Note: the PDK is modified. The flow below ran on IHP SG13G2 with a modified .lib file, in which the cells' delays, pin capacitances and power were randomly rescaled. The results are therefore not those of the original IHP SG13G2. The other PDK files (.lef, .gds, wire RC) are unchanged.

**src/rtl/javk_mem_arbiter.sv**
```systemverilog
// Shares one asynchronous-read memory port between the JAVK CPU and a DMA engine.
// Each access runs IDLE (arbitrate) -> ISSUE (memory strobe) -> ACK (completion pulse).
module javk_mem_arbiter #(
    parameter int ADDR_W        = 16,
    parameter int DATA_W        = 8,
    parameter int DMA_BURST_MAX = 16
) (
    input  logic              clk,
    input  logic              rst,
    input  logic              cpu_req,
    input  logic [ADDR_W-1:0] cpu_addr,
    input  logic              cpu_rw,
    input  logic [DATA_W-1:0] cpu_wdata,
    output logic [DATA_W-1:0] cpu_rdata,
    output logic              cpu_ack,
    input  logic              dma_req,
    input  logic [ADDR_W-1:0] dma_addr,
    input  logic              dma_rw,
    input  logic [DATA_W-1:0] dma_wdata,
    output logic [DATA_W-1:0] dma_rdata,
    output logic              dma_ack,
    input  logic              dma_lock,
    output logic              mem_en,
    output logic [ADDR_W-1:0] mem_addr,
    output logic              mem_rw,
    output logic [DATA_W-1:0] mem_wdata,
    input  logic [DATA_W-1:0] mem_rdata
);
    typedef enum logic [1:0] {S_IDLE, S_ISSUE, S_ACK} state_e;

    localparam logic       OWN_CPU   = 1'b0;
    localparam logic       OWN_DMA   = 1'b1;
    localparam logic [7:0] BURST_MAX = 8'(DMA_BURST_MAX);
    localparam logic [7:0] RUN_SAT   = 8'hFF;

    state_e            state_q, state_d;
    logic              owner_q, owner_d;
    logic              last_owner_q, last_owner_d;
    logic [7:0]        dma_run_q, dma_run_d;
    logic [DATA_W-1:0] cpu_rdata_q, cpu_rdata_d;
    logic [DATA_W-1:0] dma_rdata_q, dma_rdata_d;
    logic              cpu_ack_q, cpu_ack_d;
    logic              dma_ack_q, dma_ack_d;

    logic              winner;
    logic [ADDR_W-1:0] sel_addr;
    logic              sel_rw;
    logic [DATA_W-1:0] sel_wdata;

    // Priority: starvation guard, then DMA lock, then single requester, then round-robin.
    always_comb begin
        winner = ~last_owner_q;
        if (cpu_req && (dma_run_q == BURST_MAX)) begin
            winner = OWN_CPU;
        end else if (dma_req && dma_lock && (last_owner_q == OWN_DMA)) begin
            winner = OWN_DMA;
        end else if (cpu_req && !dma_req) begin
            winner = OWN_CPU;
        end else if (dma_req && !cpu_req) begin
            winner = OWN_DMA;
        end
    end

    always_comb begin
        sel_addr  = (owner_q == OWN_DMA) ? dma_addr  : cpu_addr;
        sel_rw    = (owner_q == OWN_DMA) ? dma_rw    : cpu_rw;
        sel_wdata = (owner_q == OWN_DMA) ? dma_wdata : cpu_wdata;
    end

    // Memory port is driven only during ISSUE; all other states present the idle bus.
    always_comb begin
        mem_en    = 1'b0;
        mem_addr  = '0;
        mem_rw    = 1'b1;
        mem_wdata = '0;
        if (state_q == S_ISSUE) begin
            mem_en    = 1'b1;
            mem_addr  = sel_addr;
            mem_rw    = sel_rw;
            mem_wdata = sel_wdata;
        end
    end

    always_comb begin
        state_d      = state_q;
        owner_d      = owner_q;
        last_owner_d = last_owner_q;
        dma_run_d    = dma_run_q;
        cpu_rdata_d  = cpu_rdata_q;
        dma_rdata_d  = dma_rdata_q;
        cpu_ack_d    = 1'b0;
        dma_ack_d    = 1'b0;
        case (state_q)
            S_IDLE: begin
                if (cpu_req || dma_req) begin
                    owner_d = winner;
                    state_d = S_ISSUE;
                end
            end
            S_ISSUE: begin
                state_d = S_ACK;
                if (owner_q == OWN_DMA) begin
                    dma_ack_d = 1'b1;
                    if (sel_rw) dma_rdata_d = mem_rdata;
                end else begin
                    cpu_ack_d = 1'b1;
                    if (sel_rw) cpu_rdata_d = mem_rdata;
                end
            end
            S_ACK: begin
                state_d      = S_IDLE;
                last_owner_d = owner_q;
                if (owner_q == OWN_DMA) begin
                    dma_run_d = (dma_run_q == RUN_SAT) ? RUN_SAT : dma_run_q + 8'd1;
                end else begin
                    dma_run_d = '0;
                end
            end
            default: state_d = S_IDLE;
        endcase
    end

    // A reset during ACK still lets the already-registered ack be seen for that cycle.
    always_ff @(posedge clk) begin
        if (rst) begin
            state_q      <= S_IDLE;
            owner_q      <= OWN_CPU;
            last_owner_q <= OWN_DMA;
            dma_run_q    <= '0;
            cpu_rdata_q  <= '0;
            dma_rdata_q  <= '0;
            cpu_ack_q    <= 1'b0;
            dma_ack_q    <= 1'b0;
        end else begin
            state_q      <= state_d;
            owner_q      <= owner_d;
            last_owner_q <= last_owner_d;
            dma_run_q    <= dma_run_d;
            cpu_rdata_q  <= cpu_rdata_d;
            dma_rdata_q  <= dma_rdata_d;
            cpu_ack_q    <= cpu_ack_d;
            dma_ack_q    <= dma_ack_d;
        end
    end

    assign cpu_rdata = cpu_rdata_q;
    assign dma_rdata = dma_rdata_q;
    assign cpu_ack   = cpu_ack_q;
    assign dma_ack   = dma_ack_q;

endmodule

```
**config.mk**
```make
export PLATFORM = ihp-sg13g2
export DESIGN_NAME = javk_mem_arbiter
export DESIGN_NICKNAME = d
export VERILOG_FILES = /design/src/rtl/javk_mem_arbiter.sv
export SDC_FILE = /design/constraint.sdc
export NUM_CORES = 1
export LEC_CHECK = 0
export ABC_CLOCK_PERIOD_IN_PS = 1710
export BUFFER_PORTS_ARGS = -buffer_cell sg13g2_buf_4
export CORE_ASPECT_RATIO = 1.4
export CORE_MARGIN = 22
export CORE_UTILIZATION = 40
export CTS_CLUSTER_SIZE = 5
export DETAILED_ROUTE_END_ITERATION = 6
export LIB_FILES = /design/modified/sg13g2_stdcell_typ_1p20V_25C.lib
export PLACE_DENSITY = 0.72
export SLEW_MARGIN = 20
export SYNTH_ARGS = -nofsm -noshare
export SYNTH_HDL_FRONTEND = slang
export SYNTH_SLANG_ARGS = --single-unit
```
**constraint.sdc**
```tcl
create_clock -name clk -period 1.71 [get_ports clk]
set_clock_uncertainty 0.15 [all_clocks]
set_input_delay 0.342 -clock clk [delete_from_list [all_inputs] [get_ports clk]]
set_output_delay 0.342 -clock clk [all_outputs]
set_load 0.005 [all_outputs]
```
**ihp-sg13g2_excerpts/config.mk**
```make
# Some lines of ihp-sg13g2/config.mk
# The design's config.mk overrides what is set with ?=.
export DONT_USE_CELLS += \
sg13g2_lgcp_1 \
sg13g2_sighold \
sg13g2_slgcp_1 \
sg13g2_dfrbp_2
export MIN_ROUTING_LAYER    ?= Metal2
export MAX_ROUTING_LAYER    ?= Metal5
```
**ihp-sg13g2_excerpts/tech.lef**
```lef
# Some lines of ihp-sg13g2/lef/sg13g2_tech.lef
LAYER Metal1
  TYPE ROUTING ;
  DIRECTION HORIZONTAL ;
  PITCH 0.42 ;
  WIDTH 0.16 ;
END Metal1
LAYER Metal2
  TYPE ROUTING ;
  DIRECTION VERTICAL ;
  PITCH 0.48 ;
  WIDTH 0.20 ;
END Metal2
LAYER Metal3
  TYPE ROUTING ;
  DIRECTION HORIZONTAL ;
  PITCH 0.42 ;
  WIDTH 0.20 ;
END Metal3
LAYER Metal4
  TYPE ROUTING ;
  DIRECTION VERTICAL ;
  PITCH 0.48 ;
  WIDTH 0.20 ;
END Metal4
LAYER Metal5
  TYPE ROUTING ;
  DIRECTION HORIZONTAL ;
  PITCH 0.42 ;
  WIDTH 0.20 ;
END Metal5
# Some lines of ihp-sg13g2/lef/sg13g2_stdcell.lef
SITE CoreSite
  CLASS CORE ;
  SIZE 0.48 BY 3.78 ;
END CoreSite
```
**ihp-sg13g2_excerpts/setRC.tcl**
```tcl
# Some lines of ihp-sg13g2/setRC.tcl
# Resistance in kohm and capacitance in pF, per um of wire. Final timing uses extracted values instead.
set_layer_rc -layer Metal2 -resistance 2.53519E-03 -capacitance 1.69121E-04
set_layer_rc -layer Metal3 -resistance 1.54329E-03 -capacitance 1.82832E-04
set_layer_rc -layer Metal4 -resistance 6.31424E-04 -capacitance 1.66454E-04
set_layer_rc -layer Metal5 -resistance 6.84051E-04 -capacitance 8.57431E-05
set_wire_rc -signal -resistance 2.07259E-03 -capacitance 1.73072E-04
set_wire_rc -clock -resistance 2.48603E-03 -capacitance 1.44812E-04
```
**ihp-sg13g2_excerpts/modified/cells.lib**
```liberty
/* modified .lib: these are not the original PDK's values */
/* Excerpt of the modified library that the flow read. It holds, for a selection of cell families,
   the type with the most instances after synthesis (run 1). It also covers part of the worst setup
   path after synthesis (run 1). Delay tables are given for some arcs of that path, cut to the rows
   and columns near its slews and loads. Where several tables fit an arc's edges, the slowest sets
   its delay; tables that set no delay on this path are left out. Further tables are examples, with
   their first few index points only. Other cells, attributes and tables are omitted. */
/* /design/modified/sg13g2_stdcell_typ_1p20V_25C.lib (modified) */
library (sg13g2_stdcell_typ_1p20V_25C) {
  delay_model : table_lookup;
  capacitive_load_unit (1,pf);
  leakage_power_unit : "1pW";
  time_unit : "1ns";
  voltage_unit : "1V";
  nom_voltage : 1.2;
  power_lut_template (POWER_7x7ds1) {
    variable_1 : input_transition_time;
    variable_2 : total_output_net_capacitance;
  }
  lu_table_template (TIMING_DELAY_7x7ds1) {
    variable_1 : input_net_transition;
    variable_2 : total_output_net_capacitance;
  }
  power_lut_template (passive_POWER_7x1ds1) {
    variable_1 : input_transition_time;
  }
  cell (sg13g2_a21oi_1) {
    area : 9.072;
    cell_leakage_power : 107.608;
    pin (Y) {
      direction : "output";
      function : "!((A1*A2)+B1)";
      timing () {
        related_pin : "B1";
        timing_sense : negative_unate;
        timing_type : combinational;
        when : "(A1 * !A2)";
        cell_rise (TIMING_DELAY_7x7ds1) {
          index_1 ("0.0186, 0.0966");
          index_2 ("0.001, 0.0234");
          values ( \
            "0.0438093, 0.176103", \
            "0.0707595, 0.210988" \
          );
        }
      }
      internal_power () {
        related_pin : "B1";
        rise_power (POWER_7x7ds1) {
          index_1 ("0.0186, 0.0966, 0.174");
          index_2 ("0.001, 0.0234");
          values ( \
            "0.00242526, 0.00290915", \
            "0.00236097, 0.00264001", \
            "0.00252751, 0.00255723" \
          );
        }
      }
    }
    pin (A1) {
      direction : "input";
      capacitance : 0.002381;
      rise_capacitance : 0.00235888;
      fall_capacitance : 0.00240312;
    }
    pin (A2) {
      direction : "input";
      capacitance : 0.0024091;
      rise_capacitance : 0.0024457;
      fall_capacitance : 0.0023725;
    }
    pin (B1) {
      direction : "input";
      capacitance : 0.00227385;
      rise_capacitance : 0.00232955;
      fall_capacitance : 0.00221815;
    }
  }
  cell (sg13g2_and2_1) {
    area : 9.072;
    cell_leakage_power : 214.672;
    pin (X) {
      direction : "output";
      function : "(A*B)";
      timing () {
        related_pin : "A";
        timing_sense : positive_unate;
        timing_type : combinational;
        cell_rise (TIMING_DELAY_7x7ds1) {
          index_1 ("0.0186, 0.0966, 0.174");
          index_2 ("0.001, 0.0234, 0.039");
          values ( \
            "0.0948054, 0.193167, 0.255663", \
            "0.140837, 0.24059, 0.302977", \
            "0.171044, 0.271979, 0.334689" \
          );
        }
      }
    }
    pin (A) {
      direction : "input";
      capacitance : 0.00236458;
      rise_capacitance : 0.00236626;
      fall_capacitance : 0.00236289;
    }
    pin (B) {
      direction : "input";
      capacitance : 0.00235859;
      rise_capacitance : 0.00240823;
      fall_capacitance : 0.00230895;
    }
  }
  cell (sg13g2_buf_2) {
    area : 9.072;
    pin (X) {
      direction : "output";
      function : "A";
      timing () {
        related_pin : "A";
        timing_sense : positive_unate;
        timing_type : combinational;
        cell_fall (TIMING_DELAY_7x7ds1) {
          index_1 ("0.0186, 0.0966");
          index_2 ("0.001, 0.0468");
          values ( \
            "0.111717, 0.224299", \
            "0.178112, 0.293073" \
          );
        }
      }
    }
    pin (A) {
      direction : "input";
      capacitance : 0.00280261;
      rise_capacitance : 0.00284941;
      fall_capacitance : 0.00275581;
    }
  }
  cell (sg13g2_buf_4) {
    area : 14.5152;
    cell_leakage_power : 344.101;
    pin (X) {
      direction : "output";
      function : "A";
      timing () {
        related_pin : "A";
        timing_sense : positive_unate;
        timing_type : combinational;
        cell_fall (TIMING_DELAY_7x7ds1) {
          index_1 ("0.0186, 0.0966");
          index_2 ("0.001, 0.0936, 0.156");
          values ( \
            "0.114274, 0.231762, 0.296568", \
            "0.182717, 0.302051, 0.367144" \
          );
        }
      }
    }
    pin (A) {
      direction : "input";
      capacitance : 0.0039613;
      rise_capacitance : 0.00412934;
      fall_capacitance : 0.00379327;
    }
  }
  cell (sg13g2_dfrbpq_1) {
    area : 48.9888;
    cell_leakage_power : 775.984;
    pin (Q) {
      direction : "output";
      function : "IQ";
      timing () {
        related_pin : "CLK";
        timing_sense : non_unate;
        timing_type : rising_edge;
        cell_fall (TIMING_DELAY_7x7ds1) {
          index_1 ("0.0186, 0.0966");
          index_2 ("0.001, 0.0234, 0.039");
          values ( \
            "0.191313, 0.259306, 0.302226", \
            "0.237949, 0.306098, 0.349188" \
          );
        }
      }
    }
    pin (CLK) {
      direction : "input";
      capacitance : 0.00252041;
      rise_capacitance : 0.00270211;
      fall_capacitance : 0.00230842;
      internal_power () {
        rise_power (passive_POWER_7x1ds1) {
          index_1 ("0.0186, 0.0966");
          values ( \
            "0.0114887, 0.0110869" \
          );
        }
      }
    }
    pin (D) {
      direction : "input";
      capacitance : 0.00129185;
      rise_capacitance : 0.00128267;
      fall_capacitance : 0.00130105;
    }
    pin (RESET_B) {
      direction : "input";
      capacitance : 0.00462886;
      rise_capacitance : 0.0046379;
      fall_capacitance : 0.00462133;
    }
    ff (IQ,IQN) {
      clear : "RESET_B'";
      clocked_on : "CLK";
      next_state : "D";
    }
  }
  cell (sg13g2_inv_1) {
    area : 5.4432;
    cell_leakage_power : 56.0728;
    pin (Y) {
      direction : "output";
      function : "!(A)";
      timing () {
        related_pin : "A";
        timing_sense : negative_unate;
        timing_type : combinational;
        cell_rise (TIMING_DELAY_7x7ds1) {
          index_1 ("0.0186, 0.0966, 0.174");
          index_2 ("0.001, 0.0234");
          values ( \
            "0.038456, 0.158757", \
            "0.0744885, 0.238199", \
            "0.0924889, 0.301126" \
          );
        }
      }
    }
    pin (A) {
      direction : "input";
      capacitance : 0.00229396;
      rise_capacitance : 0.00233536;
      fall_capacitance : 0.00225257;
    }
  }
  cell (sg13g2_mux2_1) {
    area : 18.144;
    cell_leakage_power : 268.51;
    pin (X) {
      direction : "output";
      function : "(!S*A0)+(S*A1)";
      timing () {
        related_pin : "A0";
        timing_sense : positive_unate;
        timing_type : combinational;
        cell_rise (TIMING_DELAY_7x7ds1) {
          index_1 ("0.0186, 0.0966, 0.174");
          index_2 ("0.001, 0.0234");
          values ( \
            "0.0839835, 0.159055", \
            "0.121735, 0.19716", \
            "0.147425, 0.2238" \
          );
        }
      }
    }
    pin (A0) {
      direction : "input";
      capacitance : 0.0025303;
      rise_capacitance : 0.00256894;
      fall_capacitance : 0.00249165;
    }
    pin (A1) {
      direction : "input";
      capacitance : 0.002625;
      rise_capacitance : 0.00266348;
      fall_capacitance : 0.00258651;
    }
    pin (S) {
      direction : "input";
      capacitance : 0.00459578;
      rise_capacitance : 0.0046379;
      fall_capacitance : 0.00455367;
    }
  }
  cell (sg13g2_nand2_1) {
    area : 7.2576;
    cell_leakage_power : 133.243;
    pin (Y) {
      direction : "output";
      function : "!(A*B)";
      internal_power () {
        related_pin : "B";
        rise_power (POWER_7x7ds1) {
          index_1 ("0.0186, 0.0966");
          index_2 ("0.001, 0.0234");
          values ( \
            "0.0022826, 0.00245524", \
            "0.00210409, 0.00229595" \
          );
        }
      }
    }
    pin (A) {
      direction : "input";
      capacitance : 0.00251076;
      rise_capacitance : 0.00254705;
      fall_capacitance : 0.00247447;
    }
    pin (B) {
      direction : "input";
      capacitance : 0.00259096;
      rise_capacitance : 0.00269355;
      fall_capacitance : 0.00248837;
    }
  }
  cell (sg13g2_nand2b_2) {
    area : 14.5152;
    pin (Y) {
      direction : "output";
      function : "!(!A_N*B)";
      timing () {
        related_pin : "A_N";
        timing_sense : positive_unate;
        timing_type : combinational;
        cell_fall (TIMING_DELAY_7x7ds1) {
          index_1 ("0.0186, 0.0966");
          index_2 ("0.001, 0.0468");
          values ( \
            "0.117899, 0.263526", \
            "0.171342, 0.317283" \
          );
        }
      }
    }
    pin (A_N) {
      direction : "input";
      capacitance : 0.00191372;
      rise_capacitance : 0.00194192;
      fall_capacitance : 0.00188553;
    }
    pin (B) {
      direction : "input";
      capacitance : 0.00488562;
      rise_capacitance : 0.00496629;
      fall_capacitance : 0.00480496;
    }
  }
  cell (sg13g2_nor2_1) {
    area : 7.2576;
    cell_leakage_power : 97.0205;
    pin (Y) {
      direction : "output";
      function : "!(A+B)";
      timing () {
        related_pin : "A";
        timing_sense : negative_unate;
        timing_type : combinational;
        cell_rise (TIMING_DELAY_7x7ds1) {
          index_1 ("0.0186, 0.0966, 0.174");
          index_2 ("0.001, 0.0234");
          values ( \
            "0.0474011, 0.195396", \
            "0.07414, 0.230565", \
            "0.0886688, 0.261251" \
          );
        }
      }
    }
    pin (A) {
      direction : "input";
      capacitance : 0.00319271;
      rise_capacitance : 0.00316279;
      fall_capacitance : 0.00322264;
    }
    pin (B) {
      direction : "input";
      capacitance : 0.00306501;
      rise_capacitance : 0.00314241;
      fall_capacitance : 0.00298761;
    }
  }
  cell (sg13g2_o21ai_1) {
    area : 9.072;
    cell_leakage_power : 148.169;
    pin (Y) {
      direction : "output";
      function : "!((A1+A2)*B1)";
      timing () {
        related_pin : "A1";
        timing_sense : negative_unate;
        timing_type : combinational;
        cell_rise (TIMING_DELAY_7x7ds1) {
          index_1 ("0.0186, 0.0966");
          index_2 ("0.001, 0.0234, 0.039");
          values ( \
            "0.0808782, 0.270589, 0.400491", \
            "0.115371, 0.309799, 0.440043" \
          );
        }
      }
    }
    pin (A1) {
      direction : "input";
      capacitance : 0.00323669;
      rise_capacitance : 0.00332561;
      fall_capacitance : 0.00314776;
    }
    pin (A2) {
      direction : "input";
      capacitance : 0.00320698;
      rise_capacitance : 0.00338644;
      fall_capacitance : 0.00302751;
    }
    pin (B1) {
      direction : "input";
      capacitance : 0.00308124;
      rise_capacitance : 0.00316764;
      fall_capacitance : 0.00299485;
    }
  }
  cell (sg13g2_or2_1) {
    area : 9.072;
    cell_leakage_power : 145.917;
    pin (X) {
      direction : "output";
      function : "(A+B)";
      timing () {
        related_pin : "A";
        timing_sense : positive_unate;
        timing_type : combinational;
        cell_rise (TIMING_DELAY_7x7ds1) {
          index_1 ("0.0186, 0.0966");
          index_2 ("0.001, 0.0234, 0.039");
          values ( \
            "0.0958234, 0.20798, 0.281816", \
            "0.159002, 0.272048, 0.345974" \
          );
        }
      }
    }
    pin (A) {
      direction : "input";
      capacitance : 0.001975;
      rise_capacitance : 0.00196744;
      fall_capacitance : 0.00198255;
    }
    pin (B) {
      direction : "input";
      capacitance : 0.0018377;
      rise_capacitance : 0.00187917;
      fall_capacitance : 0.00179622;
    }
  }
  cell (sg13g2_tiehi) {
    area : 7.2576;
    cell_leakage_power : 50.5175;
    pin (L_HI) {
      direction : "output";
      function : "1";
    }
  }
}
```
The following results are with the modified .lib, not the original.
# Word level (Yosys, flattened, before mapping)
# Index checks and enable logic that the tools add are counted.
[op_classes]
n_reduce_logical = 13
div = 0
n_shift = 0
muxes = 17
n_addsub = 1
multipliers = 0
n_bitwise = 3
eq_ne = 5
magnitude_cmp = 0
[ops]
columns = ["cell", "n"]
rows = [
  ["$mux 16", 2],
  ["$mux 8", 4],
  ["$mux 1", 9],
  ["$add 8x1->8 const B", 1],
  ["$eq 8x5->1 const B", 1],
  ["$eq 8x8->1 const B", 1],
  ["$reduce_and 3->1", 2],
  ["$logic_and 1x1->1", 5],
  ["$pmux 2 s2", 1],
  ["$not 1->1", 3],
  ["$eq 2x1->1 const B", 1],
  ["$eq 2x2->1 const B", 1],
  ["$logic_not 1->1", 2],
  ["$logic_not 2->1", 1],
  ["$mux 2", 1],
  ["$ne 2x2->1 const B", 1],
  ["$reduce_and 2->1", 1],
  ["$reduce_or 2->1", 1],
  ["$logic_or 1x1->1", 1],
]
[totals]
romBits = 0
input_bits = 63
n_memories = 0
latch_bits = 0
ramBits = 0
reg_bits = 30
elab_cells = 47

# Depth between registers and ports, before layout
# Gate-level depths: netlist (run 1).
[depth]
word_depth = 6
depth_mapped = 5
ltp_nobuf = 4

# Least setup slack after synthesis (run 1)
# Ideal clock, no wire load.
[synth_timing]
kind = "register to output"
from = "register state_q[1]"
to = "output port mem_addr[0]"
setup_slack_ns = 0.304
n_path_buf = 2
stages_incl_launch_ff = 5
arrival_time_ns = 0.914
path_cell_list = "dfrbpq_1 > nand2b_2 > buf_4 > buf_2 > a21oi_1"
[synth_via]
elab_chain_cells = 2
[synth_rtl]
columns = ["element", "line_no", "text"]
rows = [
  ["start: declaration", "36", "state_e state_q, state_d;"],
  ["start signal: assignment", "135", "state_q <= state_d;"],
  ["$eq 2x1->1", "76", "if (state_q == S_ISSUE) begin"],
  ["$mux 16", "76", ""],
  ["end: declaration", "24", "output logic [ADDR_W-1:0] mem_addr,"],
]
# No other way between the ends.

# Final worst setup path (run 1)
[layout_timing]
from = "register state_q[1]"
to = "output port mem_rw"
[layout_via]
elab_chain_cells = 2
[layout_rtl]
columns = ["element", "line_no", "text"]
rows = [
  ["$eq 2x1->1", "76", ""],
  ["$mux 1", "76", ""],
  ["end: declaration", "25", "output logic mem_rw,"],
]
# No other way between the ends.

# The excerpt's cells in the synthesized netlist (run 1)
[synth_cell_usage]
columns = ["cell", "n", "area_um2"]
rows = [
  ["nand2_1", 82, 595.1],
  ["a21oi_1", 47, 426.4],
  ["dfrbpq_1", 30, 1469.7],
  ["nor2_1", 13, 94.3],
  ["o21ai_1", 6, 54.4],
  ["buf_4", 4, 58.1],
  ["buf_2", 3, 27.2],
  ["inv_1", 3, 16.3],
  ["nand2b_2", 2, 29.0],
  ["and2_1", 2, 18.1],
  ["or2_1", 2, 18.1],
  ["mux2_1", 1, 18.1],
  ["tiehi", 1, 7.3],
  ["other types (16)", 32, 335.7],
  ["total", 228, 3167.9],
]

# Worst setup path after synthesis (run 1), arc by arc
# Ideal clock, no wire load.
[synth_launch]
kind = "register to output"
launch_clock_arrival_ns = 0.0000
[synth_path_arcs]
columns = ["cell", "pins", "edge_in_out", "in_slew_ns", "fanout", "load_pF", "cell_delay_ns"]
rows = [
  ["dfrbpq_1", "CLK to Q", "rise to fall", 0.0000, 4, 0.0127, 0.2156],
  ["nand2b_2", "A_N to Y", "fall to fall", 0.0595, 5, 0.0142, 0.1880],
  ["buf_4", "A to X", "fall to fall", 0.0925, 10, 0.0266, 0.2121],
  ["buf_2", "A to X", "fall to fall", 0.0680, 10, 0.0222, 0.2065],
  ["a21oi_1", "B1 to Y", "fall to rise", 0.0870, 1, 0.0050, 0.0923],
]
[synth_capture]
arrival_time_ns = 0.9145
t_required_ns = 1.2180
setup_slack_ns = 0.3035

The following results are with the modified .lib, not the original.
==> results.yml, run 1 <==
synthesis:
  syn_avg_cell_area_um2: 13.89
  postSynthRegisterBits: 30
  synth_top_area_share: 0.4639
  synth_commonest_cells: "82 x nand2_1, 47 x a21oi_1, 30 x dfrbpq_1"
  syn_inst: 228
  yosysWarnings: 1
  syn_area_um2: 3168
  ys_top_cells_by_area: "dfrbpq_1 46%, nand2_1 19%, a21oi_1 13%"
  yosysSeqAreaShare: 0.4639
  synth_top_cell_by_area: "dfrbpq_1"
  synthFlopType: "dfrbpq_1"
  synth.most_common_cell: "nand2_1"
  ys_types: 29
routing:
  wl_metal4_um: 76
  wl_metal3_um: 4356
  wire_per_inst_um: 22.71
  vias: 1891
  drt-initial-drc-count: 75
  antenna_left: 0
  first_pass_iters: 5
  viasPerCell: 4.799
  wirelength_um: 8948
  drc: 0
  route.layer.metal2.wl_um: 4515
worst_hold_path:
  hp-class: "primary input to flip-flop"
clock_network:
  clock_latency_ns: 0.44
  numClockSinks: 30
  cts_tree: "built"
  htreeDepth: 3
  path_clk_slew_ns: 0.07
  cts_buffers: 9
  clk_path_buf_depth: 2
  cts_root_buf: "buf_4"
critical_path:
  rrSetupSlack_ns: 0.10
  critPathCaptureType: "output port"
  reg2reg_to: "cpu_rdata[7]$_SDFFE_PP0P_"
  endpoint: "mem_rw"
  cpMaxStageDelayCell: "dfrbpq_1"
  setup.worst_path.start: "state_q[1]$_SDFFE_PP0P_"
  worstPathRequired_ns: 1.22
  cpPeakStageDelay_ns: 0.24
  critPathArrivalTime_ns: 1.49
  critPathKind: "flip-flop to output port"
  startpoint_type: "flip-flop"
  rr_startpoint: "state_q[1]$_SDFFE_PP0P_"
  crit_chain: "nand2b_2, buf_1, inv_2, nand3_1, buf_4"
  r2r_cells: 6
  critPathMaxFanout: 7
timing:
  setup_violations: 26
  fin_worst_hold_slack_ns: 0.03481
  rsz0062_at_grt: "true"
  fin_ws_ns: -0.2698
  worstMarginPinSlew_ns: 0.3959
  finalSetupTns_ns: -6.234
  drv_fanout: 0
  period_share: 1.158
  max_clock_freq_mhz: 505.1
  drv_slew: 0
  hold_viol_final: 0
  slew_headroom: 0.8421
  post-route-min-period_ns: 1.980
die:
  die_h_um: 149.3
  core_area_um2: 7642
  io_pins: 107
  dieWidth_um: 119.2
  die_area_um2: 17800
  start_util: 0.4145
  rows: 27
  taps: 0
cells_and_area:
  final-instance-count-excl-fill: 394
  nFillCells: 391
  antenna_cells: 0
  postLayoutCoreUtil: 0.7011
  multi_input_comb_area_um2: 1528
  seqCellArea_um2: 1473
  areaGrowthSynthToFinish_pct: 69.13
  nets: 457
  drive_gt1_frac: 0.3579
grt:
  track_usage: 0.07262
  grt-ovfl-total: 0
  antenna_found_initial: 0
  grt_max_degree: 9
  grt_pass1_vias: 2010
  grt_pass1_wl_um: 13720
place:
  hpwl_um: 7597
  gp_congestion: 0.6290
  port_buffers: 106
  dp_cells: 369
outcome:
  outcome: "finished with violations"
  violations: "setup timing"
power_and_ir_drop:
  peakVddDrop_mv: 2.915
  cellPowerDensity_nw_per_um2: 330.6
  p_leak_nw: 183.3
flow_run:
  max_cap_viol_count: 0
## cell usage in the layout (no fill, tap or decap), drive strengths merged
cell type,instances
dlygate4sd3,9
and4,1
o21ai,6
nand4,3
tiehi,30
nor2,14
nand3,2
nand2b,4
a221oi,1
a21oi,47
and3,1
mux2,1
buf,140
nand2,83
or2,2
nor2b,5
dfrbpq,30
inv,4
nor3,8
nor4,1
and2,2
## power breakdown
part           switching, mW  total [mW]  internal [mW]
combinational          0.119       0.348          0.230
clock                  0.157       0.410          0.253
sequential            0.0110        1.01           1.00
total                  0.286        1.77           1.48
## how the worst min path moves through the flow
| stage | startpoint | end | cells after the start |
|---|---|---|---|
| 6_report | dma_req | owner_q$_SDFFE_PP0P_ | 3 |
| 5_1_grt | dma_req | owner_q$_SDFFE_PP0P_ | 3 |
| 3_3_place_gp | cpu_rdata[7]$_SDFFE_PP0P_ | cpu_rdata[7]$_SDFFE_PP0P_ | 2 |
| 2_1_floorplan | dma_run_q[7]$_SDFFE_PP0P_ | dma_run_q[7]$_SDFFE_PP0P_ | 2 |
| 4_1_cts | mem_rdata[6] | cpu_rdata[6]$_SDFFE_PP0P_ | 3 |
| 3_5_place_dp | cpu_rdata[1]$_SDFFE_PP0P_ | cpu_rdata[1]$_SDFFE_PP0P_ | 2 |
## metal layers
layer | vias up | GRT usage | part of all wire
Metal1 | 1081 | - | -
Metal4 | 0 | 0 | 0.0085
Metal2 | 794 | 0.1743 | 0.50
Metal3 | 16 | 0.1225 | 0.49
Metal5 | - | 0 | 0
## logic make-up (layout without fill, tap and decap cells)
logic type      after synthesis  count (layout)  synth area share
buf+inv                      16             153           0.05212
simple gates                126             126            0.3196
other cells                   1              30          0.002291
flops                        30              30            0.4639
mux                           1               1          0.005727
compound gates               54              54            0.1564
## timing repair
| item | in CTS | in global routing |
|---|---|---|
| setup buffers | 2 | 3 |
| endpoints found under the hold margin | 11 | 3 |
| resized for setup | 16 | 8 |
| setup endpoints to repair | 26 | 34 |
| hold buffers | 7 | 2 |
## metrics by stage
stage / setup slack, ns / cell area, um2 / power [mW]
final: -0.2698 / 5358 / 1.771
after global routing: -0.4074 / 5358 / 1.850
after CTS: -0.3248 / 5235 / 1.762
after detailed placement: 0.07313 / 4912 / 1.329
after global placement: 0.08135 / 4912 / 1.326
after floorplan: 0.3035 / 3378 / 1.140
## flip-flops by register name, indices dropped and copies added (netlist names)
register,cells
dma_ack,1
cpu_rdata,8
owner_q,1
dma_run_q,8
state_q,2
dma_rdata,8
cpu_ack,1
last_owner_q,1
## final cells by class
cell class / instances / share of cell area
Tie cell: 30 / 0.04064
Multi-Input combinational cell: 181 / 0.2851
Clock buffer: 11 / 0.02777
Inverter: 4 / 0.006773
Timing Repair Buffer: 138 / 0.3647
Sequential cell: 30 / 0.2750
## critical path, delay by kind of cell (launching register included)
| family | cells | cell delay (ns) |
|---|---|---|
| buffers and inverters | 3 | 0.48 |
| and+or+nand+nor | 2 | 0.33 |
| DFF | 1 | 0.24 |
No activity file was read; power rests on OpenSTA's default activity.
==> run 2, diff against run 1 <==
- BUFFER_PORTS_ARGS: -buffer_cell sg13g2_buf_4 -> -buffer_cell sg13g2_buf_2
The following results are with the modified .lib, not the original.
==> run 2 against run 1 <==
  * The flow still finishes with violations (setup timing)
  * Combinational power barely moved
  * Register-to-register slack got worse by 0.16 ns
  * First-iteration DRC count rose by 77%
  * Sequential share of layout area rose by 1.3 points
  * Worst setup slack got worse by 0.10 ns
  * Clock power barely moved
  * Count of clock-buffer cells in the layout did not move
  * Critical path type unchanged
  * Highest routed layer unchanged
==> results.yml, run 2 (same netlist as run 1, synthesis figures left out) <==
power_and_ir_drop:
  cellPowerDensity_nw_per_um2: 346.3
  peakVddDrop_mv: 6.377
  p_leak_nw: 191.0
  p_total_mw: 1.773
place:
  dp_cells: 371
  port_buffers: 106
  pre_cts_ws_ns: 0.02636
  gp_congestion: 0.6396
  hpwl_um: 7545
critical_path:
  rrSetupSlack_ns: -0.06
  r2r_cells: 8
  critPathMaxFanout: 6
  startpoint_type: "flip-flop"
  critPathArrivalTime_ns: 1.59
  worstPathRequired_ns: 1.22
  critPathKind: "flip-flop to output port"
  critPathCaptureType: "output port"
die:
  die_h_um: 149.3
  io_pins: 107
  core_area_um2: 7642
  taps: 0
  start_util: 0.4145
  die_area_um2: 17800
  rows: 27
  dieWidth_um: 119.2
clock_network:
  numClockSinks: 30
  cts_buffers: 9
  clock_latency_ns: 0.44
  path_clk_slew_ns: 0.07
  cts_tree: "built"
  htreeDepth: 3
  cts_root_buf: "buf_4"
  clk_path_buf_depth: 2
grt:
  grt-ovfl-total: 0
  grt_max_degree: 9
  antenna_found_initial: 0
  grt_pass1_wl_um: 13690
  grt_pass1_vias: 1989
  track_usage: 0.07326
cells_and_area:
  postLayoutCoreUtil: 0.6700
  final-instance-count-excl-fill: 400
  nFillCells: 402
  final_cell_mix: "110 x buf_2, 82 x nand2_1, 30 x tiehi"
  nets: 463
  drive_gt1_frac: 0.4200
  areaGrowthSynthToFinish_pct: 61.63
  antenna_cells: 0
  layout_commonest_cell: "buf_2"
routing:
  first_pass_iters: 4
  drc: 0
  vias: 1996
  wire_per_inst_um: 23.52
  wl_metal3_um: 4147
  viasPerCell: 4.990
  routed.top_layer: "Metal4"
  drt-initial-drc-count: 133
  route.layer.metal2.wl_um: 5082
  wl_metal4_um: 177
  wirelength_um: 9406
  antenna_left: 0
worst_hold_path:
  hp-class: "primary input to flip-flop"
  hold_depth: 3
timing:
  drv_fanout: 0
  hold_viol_final: 0
  max_clock_freq_mhz: 480.8
  setup_violations: 27
  slew_headroom: 0.8515
  rsz0062_at_grt: "true"
  fin_ws_ns: -0.3698
  worstMarginPinSlew_ns: 0.3722
  period_share: 1.216
  post-route-min-period_ns: 2.080
  drv_slew: 0
  fin_worst_hold_slack_ns: 0.06230
outcome:
  violations: "setup timing"
  outcome: "finished with violations"
flow_run:
  max_cap_viol_count: 0
==> run 2: metal layers <==
layer | GRT usage | up-vias
Metal4 | 0 | 0
Metal1 | - | 1099
Metal2 | 0.1879 | 864
Metal5 | 0 | -
Metal3 | 0.1146 | 33
==> run 2: timing repair <==
item,in CTS,in global routing
setup buffers,8,1
hold buffers,8,1
endpoints found under the setup margin,26,43
pin swaps,0,1
cloned,0,0
resized for setup,40,12
endpoints found under the hold margin,11,1
==> run 2: critical path: stages, from the launching register on <==
cell and delay (ns):
dfrbpq_2 0.24, nand2b_2 0.19, buf_8 0.23, buf_1 0.19
a21oi_1 0.10, buf_2 0.20
==> run 2: metrics by stage <==
stage                     instance area, um2  TNS [ns]
after floorplan                         3378         0
after global placement                  4416         0
after detailed placement                4416         0
after CTS                               5020    -7.426
after global routing                    5120    -9.854
final                                   5120    -6.912
==> run 2: worst paths after layout <==
path | end | start
max | mem_addr[13] | state_q[1]$_SDFFE_PP0P_
min reg2reg | dma_rdata[6]$_SDFFE_PP0P_ | dma_rdata[6]$_SDFFE_PP0P_
min | owner_q$_SDFFE_PP0P_ | dma_req
max reg2reg | state_q[1]$_SDFFE_PP0P_ | state_q[1]$_SDFFE_PP0P_
==> run 2: area by class of cell <==
| type | count | area [um2] | area share |
|---|---|---|---|
| tie | 30 | 217.7 | 0.04252 |
| timing repair buffer | 144 | 1575 | 0.3076 |
| clock buffer | 11 | 148.8 | 0.02906 |
| sequential | 30 | 1475 | 0.2881 |
| inverter | 4 | 47.17 | 0.009213 |
| multi-input combinational | 181 | 1657 | 0.3235 |
==> run 2: power by group <==
group          internal [mW]  switching [mW]
combinational          0.209           0.142
sequential              1.00          0.0106
clock                  0.253           0.157
total                   1.46           0.309
==> run 3, diff against run 2 <==
- HOLD_SLACK_MARGIN: not set -> 0.1
The following results are with the modified .lib, not the original.
==> run 3 against run 2 <==
  * The flow still finishes with violations (setup timing)
  * Maximum frequency grew 1.7%
  * Worst setup slack gained 0.035 ns
  * Non-clock buffer count grew 2
  * Power grew 0.29%
  * Sequential power is essentially flat
  * Sequential share of layout area shrank 0.18 points
  * Largest power group unchanged
  * Largest cell class unchanged
==> results.yml, run 3 (same netlist as run 1, synthesis figures left out) <==
outcome:
  outcome: "finished with violations"
  violations: "setup timing"
cells_and_area:
  fin_area_um2: 5153
  antenna_cells: 0
  layout_commonest_cell: "buf_2"
  final-instance-count-excl-fill: 402
  areaGrowthSynthToFinish_pct: 62.66
  nets: 465
  nFillCells: 394
  drive_gt1_frac: 0.4179
  final_cell_mix: "110 x buf_2, 82 x nand2_1, 30 x tiehi"
clock_network:
  clock_latency_ns: 0.44
  cts_root_buf: "buf_4"
  htreeDepth: 3
  clk_path_buf_depth: 2
  cts_buffers: 9
  numClockSinks: 30
  path_clk_slew_ns: 0.07
  cts_tree: "built"
critical_path:
  crit_chain: "nand2b_2, buf_8, buf_1, a21oi_1, buf_2"
  crit_family: "buffers and inverters"
  r2r_cells: 8
  critPathArrivalTime_ns: 1.55
  cpMaxStageDelayCell: "dfrbpq_2"
  critPathCaptureType: "output port"
  critPathKind: "flip-flop to output port"
  cpPeakStageDelay_ns: 0.24
  critPathMaxFanout: 6
  startpoint_type: "flip-flop"
  cp_num_cells: 5
  crit_buf_inv: 3
  worstPathRequired_ns: 1.22
power_and_ir_drop:
  cellPowerDensity_nw_per_um2: 345.1
  p_total_mw: 1.778
  p_leak_nw: 190.8
  peakVddDrop_mv: 6.417
die:
  die_h_um: 149.3
  dieWidth_um: 119.2
  start_util: 0.4145
  rows: 27
  io_pins: 107
  core_area_um2: 7642
  die_area_um2: 17800
  taps: 0
timing:
  fin_ws_ns: -0.3351
  drv_fanout: 0
  setup_violations: 27
  hold_viol_final: 0
  worstMarginPinSlew_ns: 0.3717
  period_share: 1.196
  slew_headroom: 0.8518
  drv_slew: 0
  max_clock_freq_mhz: 489.0
  rsz0062_at_grt: "true"
  post-route-min-period_ns: 2.045
routing:
  drt-initial-drc-count: 150
  wire_per_inst_um: 23.94
  drc: 0
  wirelength_um: 9622
  viasPerCell: 5.107
  antenna_left: 0
  vias: 2053
  first_pass_iters: 4
worst_hold_path:
  hp-class: "primary input to flip-flop"
  hold_depth: 4
place:
  port_buffers: 106
  dp_cells: 371
  hpwl_um: 7545
  place_area_um2: 4416
  gp_congestion: 0.6396
grt:
  grt_pass1_wl_um: 13860
  antenna_found_initial: 0
  grt_max_degree: 9
  track_usage: 0.07407
  grt_pass1_vias: 2011
  grt-ovfl-total: 0
flow_run:
  max_cap_viol_count: 0
==> run 3: layout make-up <==
type	instances	area [um2]	area share
tie	30	217.7	0.04225
timing repair buffer	146	1608	0.3120
inverter	4	47.17	0.009155
sequential	30	1475	0.2863
multi-input combinational	181	1657	0.3215
clock buffer	11	148.8	0.02887
==> run 3: tightest hold or removal path, cell delays in order <==
cell	delay [ns]
buf_2	0.10
nand2b_1	0.11
nand3_1	0.07
a221oi_1	0.08
==> run 3: final timing paths <==
kind,from,to,slack (ns)
setup / recovery,state_q[1]$_SDFFE_PP0P_,mem_addr[13],-0.34
hold / removal,dma_lock,owner_q$_SDFFE_PP0P_,0.15
hold reg to reg,dma_rdata[6]$_SDFFE_PP0P_,dma_rdata[6]$_SDFFE_PP0P_,0.22
setup reg to reg,state_q[1]$_SDFFE_PP0P_,state_q[1]$_SDFFE_PP0P_,-0.04
==> run 3: metrics by stage <==
step	hold slack [ns]	utilization	TNS [ns]	setup WS, ns
after floorplan	0.1968	-	0	0.3035
after global placement	0.2011	0.5779	0	0.09919
after CTS	0.1359	0.6633	-7.426	-0.3218
after detailed placement	0.2039	0.5779	0	0.02636
final	0.1522	0.6743	-6.942	-0.3351
after global routing	0.1363	0.6743	-9.883	-0.4517
==> run 3: timing repair <==
item                       in CTS  in global routing
hold endpoints to repair       21                  0
setup endpoints to repair      26                 43
gates resized for setup        40                 12
hold buffers                   11                  0
pin swaps                       0                  1
setup buffers                   8                  1
==> run 3: power breakdown <==
| group | switching, mW | internal (mW) |
|---|---|---|
| combinational | 0.144 | 0.212 |
| clock | 0.156 | 0.253 |
| sequential | 0.0107 | 1.00 |
| total | 0.311 | 1.47 |
==> run 3: metal layers <==
metal | track usage | routed length [um] | vias to the layer above
Metal1 | - | - | 1103
Metal3 | 0.1150 | 4192 | 54
Metal4 | 0 | 328 | 0
Metal5 | 0 | 0 | -
Metal2 | 0.1911 | 5102 | 896
